<file path="src/rtl/led_pwm_driver.sv">
// LED PWM output stage: shadow duties via valid/ready, committed to the active set at the frame boundary; o_led 1-cycle latency.
// Ready drops only in the commit cycle. Define LED_PWM_STAGGER_EN to offset channel k's phase by k*(PERIOD/CHANNELS).
module led_pwm_driver #(
    parameter int  CHANNELS = 4,
    parameter int  DUTY_W   = 8,
    parameter int  PRESCALE = 256,
    localparam int CH_W     = (CHANNELS > 1) ? $clog2(CHANNELS) : 1
) (
    input  logic                i_clk,
    input  logic                i_rst_n,
    input  logic                i_duty_valid,
    output logic                o_duty_ready,
    input  logic [CH_W-1:0]     i_duty_ch,
    input  logic [DUTY_W-1:0]   i_duty,
    output logic                o_frame_start,
    output logic [CHANNELS-1:0] o_led
);
    localparam int PERIOD = (1 << DUTY_W) - 1;
    localparam int PS_W   = (PRESCALE > 1) ? $clog2(PRESCALE) : 1;
    localparam int SUM_W  = DUTY_W + 1;
    localparam logic [PS_W-1:0]   PS_LAST  = PS_W'(PRESCALE - 1);
    localparam logic [DUTY_W-1:0] CNT_LAST = DUTY_W'(PERIOD - 1);

    logic [PS_W-1:0]     presc;
    logic [PS_W-1:0]     presc_nxt;
    logic [DUTY_W-1:0]   cnt;
    logic [DUTY_W-1:0]   cnt_nxt;
    logic                tick;
    logic                commit;
    logic                commit_ahead;
    logic                wr_en;
    logic [DUTY_W-1:0]   shadow [CHANNELS];
    logic [DUTY_W-1:0]   active [CHANNELS];
    logic [DUTY_W-1:0]   phase  [CHANNELS];
    logic [CHANNELS-1:0] led_nxt;

    assign tick      = (presc == PS_LAST);
    assign commit    = tick && (cnt == CNT_LAST);
    assign presc_nxt = tick ? '0 : presc + PS_W'(1);
    assign cnt_nxt   = commit ? '0 : (tick ? cnt + DUTY_W'(1) : cnt);
    assign wr_en     = i_duty_valid && o_duty_ready;

    // Ready is registered, so predict whether the coming cycle is the commit cycle.
    assign commit_ahead = (presc_nxt == PS_LAST) && (cnt_nxt == CNT_LAST);

    always_ff @(posedge i_clk or negedge i_rst_n) begin
        if (!i_rst_n) begin
            presc         <= '0;
            cnt           <= '0;
            o_duty_ready  <= 1'b0;
            o_frame_start <= 1'b0;
            o_led         <= '0;
        end else begin
            presc         <= presc_nxt;
            cnt           <= cnt_nxt;
            o_duty_ready  <= !commit_ahead;
            o_frame_start <= commit;
            o_led         <= led_nxt;
        end
    end

    // Writes cannot coincide with a commit since ready is low then; out-of-range channels match no slot.
    always_ff @(posedge i_clk or negedge i_rst_n) begin
        if (!i_rst_n) begin
            for (int k = 0; k < CHANNELS; k++) begin
                shadow[k] <= '0;
                active[k] <= '0;
            end
        end else begin
            for (int k = 0; k < CHANNELS; k++) begin
                if (wr_en && (i_duty_ch == CH_W'(k)))
                    shadow[k] <= i_duty;
                if (commit)
                    active[k] <= shadow[k];
            end
        end
    end

    for (genvar k = 0; k < CHANNELS; k++) begin : g_ch
`ifdef LED_PWM_STAGGER_EN
        localparam logic [SUM_W-1:0] OFF = SUM_W'(k * (PERIOD / CHANNELS));
        logic [SUM_W-1:0] sum;
        logic [SUM_W-1:0] wrapped;
        assign sum      = {1'b0, cnt} + OFF;
        assign wrapped  = sum - SUM_W'(PERIOD);
        assign phase[k] = (sum >= SUM_W'(PERIOD)) ? wrapped[DUTY_W-1:0] : sum[DUTY_W-1:0];
`else
        assign phase[k] = cnt;
`endif
        // cnt never reaches PERIOD, so duty PERIOD stays on through the wrap.
        assign led_nxt[k] = (phase[k] < active[k]);
    end

endmodule

</file>
<file path="config.mk">
export PLATFORM = asap7
export DESIGN_NAME = led_pwm_driver
export DESIGN_NICKNAME = d
export VERILOG_FILES = /design/src/rtl/led_pwm_driver.sv
export SDC_FILE = /design/constraint.sdc
export NUM_CORES = 1
export LEC_CHECK = 0
export ABC_AREA = 1
export BUFFER_PORTS_ARGS = -buffer_cell BUFx2_ASAP7_75t_R
export CAP_MARGIN = 20
export CELL_PAD_IN_SITES_DETAIL_PLACEMENT = 0
export CELL_PAD_IN_SITES_GLOBAL_PLACEMENT = 1
export CORE_MARGIN = 2
export CORE_UTILIZATION = 40
export CORNER = BC
export CTS_BUF_LIST = BUFx8_ASAP7_75t_R
export DETAILED_ROUTE_END_ITERATION = 8
export PLACE_DENSITY = 0.79
export SLEW_MARGIN = 40
export SYNTH_ARGS = -nofsm -noshare
export SYNTH_HDL_FRONTEND = slang
export SYNTH_SLANG_ARGS = --single-unit
</file>
<file path="constraint.sdc">
# times in ps, capacitances in fF
create_clock -name i_clk -period 570 [get_ports i_clk]
set_clock_uncertainty 15 [all_clocks]
set_input_delay 57 -clock i_clk [delete_from_list [all_inputs] [get_ports i_clk]]
set_output_delay 57 -clock i_clk [all_outputs]
set_load 2 [all_outputs]
</file>
* Word-level counts from Yosys, hierarchy flattened
Index checks and enable logic that the tools add are counted.
** Storage, ports and cells
- Input port bits :: 13
- Output and inout bits :: 6
- Register bits :: 86
- Logic and storage cells :: 38
** Cells by class
- Mux-type cells :: 3
- Add/sub/neg operators :: 2
- Eq/ne operators :: 7
- Reduce and logical (&&, ||, !) cells :: 9
- $lt $le $gt $ge :: 4
** Operator list (number)
- $eq 8x8->1 const B :: 4
- $lt 8x8->1 :: 4
- $mux 8 :: 3
- $add 8x1->8 const B :: 2
- $logic_and 1x1->1 :: 7
- $eq 2x2->1 const B :: 2
- $eq 2x1->1 const B :: 1
- $logic_not 2->1 :: 1
- $logic_not 1->1 :: 1

* Depth between registers and ports, before layout
Gate-level depths: netlist of run 1.
- Depth after elaboration :: 6
- Depth in mapped cells :: 10
- Gate-level depth less buffers :: 10

* Worst setup path before layout of run 1
Ideal clock, no wire load.
- Kind :: reg2reg
- Start point :: register presc[0]
- End point :: register o_duty_ready
- Slack :: 347.7 ps
- Clock period less this slack :: 222.3 ps
- Arrival :: 192.3 ps
- Stages on the path, launching flop included :: 11
- Buffers on the path :: 0
- Data required time :: 540.0 ps
- Cell sequence :: DFFASRHQNx1 > NOR2x2 > NAND2x2 > NOR2x2 > NAND2x2 > NOR2x2 > INVx1 > NAND2x1 > NAND2x1 > NOR2x1 > NAND2x1
** Between the ends
- Longest elaborated chain between the ends :: 6
** RTL lines
- from (decl) :: line 24 : logic [PS_W-1:0] presc;
- from (signal assigned) :: line 54 : presc <= presc_nxt;
- branches (longest 4 deep; another with $add 8x1->8)
- $logic_and 1x1->1 * :: line 44 : assign commit_ahead = (presc_nxt == PS_LAST) && (cnt_nxt == CNT_LAST);
- $logic_not 1->1 * :: line 56 : o_duty_ready <= !commit_ahead;
- to (signal assigned) :: line 56
- to (decl) :: line 12 : output logic o_duty_ready,
Mark *: on every way between the ends.
A chain may end at the register's enable or synchronous reset.

* Worst setup path after layout of run 1
- Start point :: register presc[0]
- End point :: register cnt[7]
** Between the ends
- Longest elaborated chain between the ends :: 3
** RTL lines
- $eq 8x8->1 * :: line 37 : assign tick = (presc == PS_LAST);
- $mux 8 / $logic_and 1x1->1 (equally long branches) :: line 40, 38
- $mux 8 * :: line 40 : assign cnt_nxt = commit ? '0 : (tick ? cnt + DUTY_W'(1) : cnt);
- named net cnt_nxt[7] :: line 27 : logic [DUTY_W-1:0] cnt_nxt;
- to (signal assigned) :: line 55 : cnt <= cnt_nxt;
- to (decl) :: line 26 : logic [DUTY_W-1:0] cnt;
The timed path passes the listed nets; every way through them passes the cells marked *.

==> flow_metrics.env, run 1 <==
export IMPL_numCtsBuffers=9
export IMPL_yosys_register_bits=86
export IMPL_wl_per_cell_microns=1.76
export IMPL_ir_drop_mv=1.61
export IMPL_reg2reg_slack_ps=282
export IMPL_cts_setup_buffers=0
export IMPL_max_cap_violations=0
export IMPL_clk_pin_slew_ps=14
export IMPL_initial_core_util_pct=41.4
export IMPL_routabilityCongestion=0.541
export IMPL_path_class="flop to flop"
export IMPL_diodes=0
export IMPL_root_buffer="BUFx8"
export IMPL_grt_overflow_total=0
export IMPL_drtPass1Iterations=4
export IMPL_num_vias=3989
export IMPL_p_per_area_mw_per_mm2=5300
export IMPL_postSynth_asyncResetShare_pct=100
export IMPL_cp_cell_sequence="NOR2x2, NAND2x2, NOR3x2, NAND2x2, BUFx12, BUFx10, OA21x2"
export IMPL_startpoint="presc[0]"
export IMPL_crit_path_start_kind="flop"
export IMPL_cp_endpoint="cnt[7]"
export IMPL_htree_num_levels=3
export IMPL_cts_path_max_buffers=2
export IMPL_reg2reg_to="cnt[7]"
export IMPL_final_setup_worst_slack_ps=282
export IMPL_drive_gt1_share_pct=19.7
export IMPL_pin_count=19
export IMPL_report_final_slew_viol_count=0
export IMPL_r2r_start="presc[0]"
export IMPL_relSlewSlack_pct=62.8
export IMPL_route_detailed_drc=0
export IMPL_worst_slew_pin_slew_ps=119
export IMPL_synth_cells=444
export IMPL_clock_sinks=86
export IMPL_crit_path_frequent_cell="NAND2x2"
export IMPL_area_delta_synth_final_pct=14.0
export IMPL_leakagePower_nw=37.4
export IMPL_rows=46
export IMPL_postSynthAreaPerCell_sq_um=0.147
export IMPL_cts_tree="done"
export IMPL_status="complete, no violations"
export IMPL_ant_nets=0
export IMPL_wl_mm=1.13
export IMPL_worst_ep_arrival_time_ps=300
export IMPL_synthFlopType="DFFASRHQNx1"
export IMPL_worstPathRequired_ps=583
export IMPL_die_width_microns=16.8
export IMPL_cp_slowest_stage_delay_ps=57
export IMPL_n_fill_cell=801
export IMPL_dpl_hpwl_microns=824
export IMPL_drtIter0Drc=106
export IMPL_grt_max_degree=54
export IMPL_ctsResizeCount=0
export IMPL_synth_area_sq_um=65.2
export IMPL_viasPerCell=6.22
export IMPL_grt_pass1_wl_mm=1.86
export IMPL_setup_viol=0
export IMPL_coreArea_sq_um=158
export IMPL_cp_max_fo=17
export IMPL_clk_latency_ps=43
export IMPL_layout_nets=557
export IMPL_grt_pass1_vias=3669
export IMPL_io_buffers=18
export IMPL_fp_dieArea_sq_um=281
export IMPL_worst_path_max_delay_cell="DFFASRHQNx1"
export IMPL_rsz0062_at_grt="no"
export IMPL_synth_warnings=1
export IMPL_postCtsHoldBufs=0
export IMPL_post_route_min_period_ps=288
export IMPL_ys_seq_area_share_pct=50.0
export IMPL_endpoint_kind="flop"
export IMPL_hold_viol_final=0
export IMPL_die_y_microns=16.8
export IMPL_max_freq_mhz=3480
export IMPL_place_ws_ps=287
export IMPL_hold_path_class="input pin to asynchronous set/reset pin"
export IMPL_grtUsageTotal_pct=5.12
export IMPL_ys_types=30
export IMPL_fin_tns_setup_ps=0
export IMPL_reg2reg_depth=7
export IMPL_timing_final_crit_share_pct=50.5
==> per-layer routing <==
layer,wire [microns],track usage [%]
M6,0,0
M4,77,1.76
M5,28,1.49
M3,535,9.58
M2,488,12.2
M7,0,0
==> metrics by stage <==
step,utilization [%],hold WS [ps],power (mW),cell area [sq um],std cells
3_5_place_dp,45.8,24.5,0.235,72.2,625
3_3_place_gp,45.4,25.0,0.235,71.6,622
6_report,47.2,16.2,0.394,74.3,641
2_1_floorplan,-,23.2,0.224,68.9,529
4_1_cts,47.2,15.9,0.397,74.3,641
5_1_grt,47.2,15.8,0.407,74.3,641
==> worst max-delay path: cells and delay by family (launching register included) <==
kind | cells | cell delay (ps)
buf+inv | 2 | 55
flops | 1 | 57
simple gates | 4 | 116
compound gates | 1 | 17
==> flip-flops by register name (all words and copies together), names as in the netlist <==
name           count
active            32
shadow            32
cnt                8
presc              8
o_led              4
o_duty_ready       1
o_frame_start      1
==> synthesized netlist by cell type, drive strengths merged, types with 3 or more instances <==
cell	count	area share [%]
DFFASRHQN	86	50
NAND2	82	11
INV	58	4.0
NOR2	54	7.6
AO21	34	4.6
OA21	33	5.2
BUF	18	2.2
OAI21	14	2.5
AOI21	10	1.8
AND3	8	1.1
MAJ	8	1.6
XOR2	7	1.7
AND4	6	0.96
AO32	4	0.72
AOI22	4	0.89
NOR3	4	1.2
OA211	4	0.72
AND2	3	0.40
==> layout make-up <==
cell class / count / area [sq um] / share of cell area, %
Sequential cell: 86 / 32.6 / 43.9
Multi-Input combinational cell: 281 / 28.5 / 38.4
Tie cell: 86 / 3.76 / 5.06
Tap cell: 92 / 2.68 / 3.61
Inverter: 58 / 2.60 / 3.49
Timing Repair Buffer: 22 / 2.07 / 2.79
Clock buffer: 9 / 1.57 / 2.12
Clock inverter: 7 / 0.510 / 0.687
==> where the power goes <==
group | internal, mW | switching [mW]
logic | 0.0212 | 0.0221
clock network | 0.0774 | 0.0846
registers | 0.175 | 0.0138
==> worst min path at each step <==
stage / from / end / cells after the start / slack, ps
2_1_floorplan: shadow[0] / active[0] / 1 / 23
3_3_place_gp: shadow[8] / active[8] / 1 / 25
3_5_place_dp: shadow[8] / active[8] / 1 / 24
4_1_cts: i_duty[2] / shadow[2] / 2 / 16
5_1_grt: i_duty[2] / shadow[2] / 2 / 16
6_report: i_rst_n / o_led[1] / 1 / 16
==> cells in the final DEF (no fill, tap or decap), types with 4 or more instances in the layout <==
cell         netlist  final
DFFASRHQNx1       86     86
TIEHIx1            1     86
NAND2x1           78     78
INVx1             54     56
NOR2x1            50     50
AO21x1            34     34
OA21x2            33     33
BUFx2             12     18
OAI21x1           14     14
AOI21x1           10     10
BUFx8              0      9
AND3x1             8      8
MAJx2              8      8
XOR2x2             7      7
INVx2              4      5
AND4x1             5      5
NAND2x2            4      4
NOR2x2             4      4
OA211x2            4      4
AOI22x1            4      4
AO32x1             4      4
==> cell families after synthesis <==
kind of cell / after synthesis / share of synthesized area (%)
and+or+nand+nor: 160 / 23.2
AOI/OAI and AO/OA: 104 / 16.7
DFF: 86 / 50.0
buffers and inverters: 76 / 6.22
xor gates and xnor gates: 9 / 2.21
adders and majority gates: 8 / 1.61
other: 1 / 0.0671
Note: power is estimated with default switching activity, not from simulation.
==> run 2, diff against run 1 <==
ABC_AREA = 0   (was 1)
clock period = 285 ps   (was 570 ps; I/O delays follow)
==> run 2 against run 1 <==
  * Worst hold slack got worse by 15 ps
  * Die area is 5.4% lower
  * Clock power up 110%
  * Register-to-register slack got worse by 270 ps
  * Synthesized cell count down 13%
  * Critical path type unchanged
  * Largest cell class unchanged
  * Largest power group unchanged
==> flow_metrics.env, run 2 <==
export IMPL_diodes=0
export IMPL_hold_path_class="input pin to asynchronous set/reset pin"
export IMPL_path_class="flop to flop"
export IMPL_route_detailed_drc=0
export IMPL_endpoint_kind="flop"
export IMPL_place_ws_ps=19.0
export IMPL_area_delta_synth_final_pct=18.1
export IMPL_timing_final_crit_share_pct=94.7
export IMPL_wl_mm=1.07
export IMPL_numCtsBuffers=9
export IMPL_cts_tree="done"
export IMPL_cp_cell_sequence="OR5x1, OR4x1, OR4x1, OR3x1, XNOR2x1, OR4x1"
export IMPL_ys_types=26
export IMPL_initial_core_util_pct=40.7
export IMPL_final_setup_worst_slack_ps=15.0
export IMPL_worst_slew_pin_slew_ps=113
export IMPL_rows=45
export IMPL_hold_ws_ps=1.24
export IMPL_yosys_cell_count_top_type="DFFASRHQNx1"
export IMPL_layout_common_cells="DFFASRHQNx1, TIEHIx1, NAND2x1, OA21x2, INVx1"
export IMPL_num_vias=3827
export IMPL_design_area_sq_um=71.6
export IMPL_clk_pin_slew_ps=13
export IMPL_setup_viol=0
export IMPL_ctsResizeCount=0
export IMPL_io_buffers=18
export IMPL_n_fill_cell=760
export IMPL_ys_seq_area_share_pct=53.8
export IMPL_synth_cells=386
export IMPL_relSlewSlack_pct=64.6
export IMPL_fin_tns_setup_ps=0
export IMPL_grt_overflow_total=0
export IMPL_post_route_min_period_ps=270
export IMPL_reg_largest_list="active: 32 flops, shadow: 32 flops"
export IMPL_grtUsageTotal_pct=5.13
export IMPL_worstPathRequired_ps=307
export IMPL_synthFlopType="DFFASRHQNx1"
export IMPL_routabilityCongestion=0.540
export IMPL_root_buffer="BUFx8"
export IMPL_synth_warnings=1
export IMPL_ir_drop_mv=4.75
export IMPL_drtPass1Iterations=4
export IMPL_worst_path_max_delay_cell="DFFASRHQNx1"
export IMPL_max_cap_violations=0
export IMPL_status="complete, no violations"
export IMPL_drtIter0Drc=131
export IMPL_cp_slowest_stage_delay_ps=52
export IMPL_cp_max_fo=6
export IMPL_grt_max_degree=61
export IMPL_synth_area_leaders="DFFASRHQNx1, NAND2x1, OA21x2"
export IMPL_fp_dieArea_sq_um=266
export IMPL_rsz0062_at_grt="no"
export IMPL_drive_gt1_share_pct=31.4
export IMPL_leakagePower_nw=36.6
export IMPL_coreArea_sq_um=149
export IMPL_hold_viol_final=0
export IMPL_pin_count=19
export IMPL_yosys_register_bits=86
export IMPL_cts_path_max_buffers=2
export IMPL_p_per_area_mw_per_mm2=11200
export IMPL_synth_area_sq_um=60.6
export IMPL_grt_pass1_wl_mm=1.78
export IMPL_die_width_microns=16.3
export IMPL_synthTopCellsByCount="DFFASRHQNx1, NAND2x1, OA21x2"
export IMPL_report_final_slew_viol_count=0
export IMPL_wl_per_cell_microns=1.76
export IMPL_max_freq_mhz=3700
export IMPL_clock_sinks=86
export IMPL_dpl_hpwl_microns=761
export IMPL_htree_num_levels=3
export IMPL_dpl_cell_area_sq_um=68.0
export IMPL_layout_nets=524
export IMPL_crit_path_frequent_cell="OR4x1"
export IMPL_die_y_microns=16.3
export IMPL_postSynth_asyncResetShare_pct=100
export IMPL_crit_path_start_kind="flop"
export IMPL_reg2reg_depth=6
export IMPL_ant_nets=0
export IMPL_yosysTopAreaCellShare_pct=53.8
export IMPL_grt_pass1_vias=3547
export IMPL_clk_latency_ps=42
export IMPL_postSynthAreaPerCell_sq_um=0.157
export IMPL_viasPerCell=6.32
export IMPL_worst_ep_arrival_time_ps=292
export IMPL_synth_top_area_cell="DFFASRHQNx1"
[run 2: changes by cell type in the layout (fill, tap and decap cells not counted), moves of 11 or more]
cell,previous run,this run
NOR2x1,50,2
AO21x1,34,4
OA21x2,33,55
BUFx2,18,37
INVx1,56,41
AND2x2,3,16
OR4x1,0,13
OAI21x1,14,3
[run 2: cells by family after synthesis]
group | synth area share, %
and+or+nand+nor | 18.4
DFF | 53.8
buffers and inverters | 5.34
xor gates and xnor gates | 2.14
AOI/OAI and AO/OA | 18.8
adders and majority gates | 1.51
other | 0.0721
[run 2: layout make-up]
| class | count | area [sq um] | area share [%] |
|---|---|---|---|
| tie cells | 86 | 3.76 | 5.25 |
| flip-flops and latches | 86 | 32.6 | 45.5 |
| repair buffers | 50 | 3.95 | 5.52 |
| clock inverters | 6 | 0.452 | 0.631 |
| well taps | 90 | 2.62 | 3.67 |
| multi-input cells | 239 | 24.8 | 34.6 |
| inverters | 39 | 1.71 | 2.38 |
| clock buffers | 10 | 1.75 | 2.44 |
[run 2: per-stage QoR]
| stage | power [mW] | std cells | util (%) |
|---|---|---|---|
| 2_1_floorplan | 0.448 | 471 | - |
| 3_3_place_gp | 0.468 | 571 | 45.7 |
| 3_5_place_dp | 0.469 | 571 | 45.7 |
| 4_1_cts | 0.806 | 603 | 47.9 |
| 5_1_grt | 0.827 | 606 | 48.1 |
| 6_report | 0.802 | 606 | 48.1 |
[run 2: worst paths after layout]
check / slack, ps / startpoint / to
setup / recovery: 15 / presc[2] / o_duty_ready
hold / removal: 1 / i_rst_n / o_duty_ready
setup reg to reg: 15 / presc[2] / o_duty_ready
hold reg to reg: 24 / shadow[7] / active[7]
max in group asynchronous: 190 / i_rst_n / shadow[8]
min in group i_clk: 2 / i_duty[6] / shadow[14]
[run 2: per-layer routing]
layer	GRT usage (%)	vias up	routed length (microns)	part of all wire (%)
M2	12.2	2180	449	42
M3	9.97	161	526	49
M1	-	1464	-	-
M4	0.962	22	58	5.4
M7	0	-	0	0
M5	1.85	0	33	3.1
M6	0	0	0	0
[run 2: power breakdown]
group	switching [mW]	leakage, nW	internal, mW
Clock	0.165	1.83	0.169
Sequential	0.0269	9.46	0.349
Combinational	0.0452	25.3	0.0463
Total	0.237	36.6	0.565
[run 2: critical path: cells and delay by family (launching register included)]
kind / cells / cell delay (ps)
AND/OR/NAND/NOR: 5 / 177
flip-flops: 1 / 52
XOR/XNOR: 1 / 20
[run 2: what timing repair did]
action / CTS / global route
hold endpoints to repair: 58 / 6
hold buffers: 16 / 3
setup buffers: 0 / 0
==> run 3, diff against run 2 <==
==> constraint.sdc (replaced) <==
# times in ps, capacitances in fF
create_clock -name i_clk -period 280 [get_ports i_clk]
set_clock_uncertainty 15 [all_clocks]
set_input_delay 28 -clock i_clk [delete_from_list [all_inputs] [get_ports i_clk]]
set_output_delay 28 -clock i_clk [all_outputs]
set_load 1 [all_outputs]
==> run 3 against run 2 <==
  * Worst hold slack gained 0.12 ps
  * Count of clock-buffer cells in the layout is the same
  * Die area is the same
  * Maximum frequency grew 1.5%
  * Total power grew 2.2%
  * Utilization grew 0.27 points
  * Final cell count grew 0.33%
  * Cell area grew 0.57%
  * Critical endpoint unchanged
  * Largest cell class unchanged
  * Largest power group unchanged
==> flow_metrics.env, run 3 (synthesis results as in run 2) <==
export IMPL_numCtsBuffers=9
export IMPL_worst_slew_pin_slew_ps=113
export IMPL_routabilityCongestion=0.536
export IMPL_grt_max_degree=87
export IMPL_max_cap_violations=0
export IMPL_die_width_microns=16.3
export IMPL_dpl_hpwl_microns=755
export IMPL_wl_per_cell_microns=1.76
export IMPL_route_detailed_drc=0
export IMPL_worst_ep_arrival_time_ps=288
export IMPL_pin_count=19
export IMPL_coreArea_sq_um=149
export IMPL_endpoint_kind="flop"
export IMPL_grt_pass1_vias=3477
export IMPL_grt_pass1_wl_mm=1.75
export IMPL_drive_gt1_share_pct=31.9
export IMPL_clock_sinks=86
export IMPL_crit_path_start_kind="flop"
export IMPL_report_final_slew_viol_count=0
export IMPL_rsz0062_at_grt="no"
export IMPL_path_class="flop to flop"
export IMPL_die_y_microns=16.3
export IMPL_cts_setup_buffers=0
export IMPL_area_delta_synth_final_pct=18.8
export IMPL_layout_nets=526
export IMPL_num_vias=3842
export IMPL_io_buffers=18
export IMPL_diodes=0
export IMPL_ctsResizeCount=0
export IMPL_hold_path_class="input pin to flop"
export IMPL_cts_path_max_buffers=2
export IMPL_viasPerCell=6.32
export IMPL_ant_nets=0
export IMPL_root_buffer="BUFx8"
export IMPL_clk_pin_slew_ps=13
export IMPL_design_area_sq_um=72.0
export IMPL_grtUsageTotal_pct=5.10
export IMPL_rows=45
export IMPL_ir_drop_mv=3.46
export IMPL_leakagePower_nw=37.1
export IMPL_wl_mm=1.07
export IMPL_dpl_cell_area_sq_um=68.1
export IMPL_setup_viol=0
export IMPL_status="complete, no violations"
export IMPL_cp_max_fo=6
export IMPL_clk_latency_ps=42
export IMPL_worstPathRequired_ps=303
export IMPL_grt_overflow_total=0
export IMPL_hold_viol_final=0
export IMPL_post_route_min_period_ps=266
export IMPL_drtIter0Drc=156
export IMPL_relSlewSlack_pct=64.7
export IMPL_fin_tns_setup_ps=0
export IMPL_drtPass1Iterations=4
export IMPL_p_per_area_mw_per_mm2=11400
export IMPL_timing_final_crit_share_pct=95.0
export IMPL_max_freq_mhz=3760
export IMPL_postCtsHoldBufs=18
export IMPL_reg_largest_list="active: 32 flops, shadow: 32 flops"
export IMPL_cts_tree="done"
export IMPL_fp_dieArea_sq_um=266
export IMPL_htree_num_levels=3
export IMPL_initial_core_util_pct=40.7
export IMPL_n_fill_cell=767
export IMPL_layout_common_cells="DFFASRHQNx1, TIEHIx1, NAND2x1, OA21x2, INVx1"
run 3: cell types whose count changed in the layout (fill, tap and decap cells not counted), sizes merged:
cell / previous run / this run
BUF: 60 / 62
run 3: final timing paths:
path / endpoint / from / depth (start not counted) / slack [ps]
worst max-delay path: o_duty_ready / presc[3] / 6 / 14
worst min-delay path: shadow[31] / i_duty[7] / 3 / 1
worst max register to register: o_duty_ready / presc[3] / 6 / 14
worst min register to register: active[25] / shadow[25] / 1 / 24
max in group asynchronous: presc[1] / i_rst_n / 5 / 180
min in group asynchronous: o_led[0] / i_rst_n / 4 / 5
run 3: cell type report:
| type | instances | area, sq um | area share (%) |
|---|---|---|---|
| clock inverter | 6 | 0.452 | 0.628 |
| clock buffer | 10 | 1.75 | 2.43 |
| sequential | 86 | 32.6 | 45.3 |
| timing repair buffer | 52 | 4.36 | 6.05 |
| tie | 86 | 3.76 | 5.22 |
| tap | 90 | 2.62 | 3.64 |
| inverter | 39 | 1.71 | 2.37 |
| multi-input combinational | 239 | 24.8 | 34.4 |
run 3: through the flow:
stage          utilization [%]  setup WS, ps  std cells  total power, mW  hold WS [ps]
6_report                  48.4          14.1        608            0.820          1.36
5_1_grt                   48.4          9.04        608            0.844         0.242
4_1_cts                   48.1          16.3        606            0.822        0.0300
3_5_place_dp              45.7          17.3        572            0.477          25.5
3_3_place_gp              45.7          21.0        572            0.476          25.6
2_1_floorplan                -          12.0        471            0.456         -3.90
run 3: worst max-delay path: stages, from the launching register on:
cell and delay (ps):
DFFASRHQNx1 50, OR5x1 48, OR4x1 43, OR4x1 33, OR3x1 27, XNOR2x1 20
OR4x1 26
run 3: power breakdown:
group,switching (mW),leakage [nW],internal (mW)
Sequential,0.0272,9.46,0.356
Combinational,0.0463,25.8,0.0488
Clock,0.170,1.83,0.172
Total,0.243,37.1,0.577
run 3: metal layers:
metal / track usage, % / wire (microns) / share of wire [%]
M2: 11.8 / 444 / 41
M3: 9.96 / 535 / 50
M4: 1.32 / 60 / 5.6
M5: 1.85 / 29 / 2.7
M6: 0 / 0 / 0
M7: 0 / 0 / 0
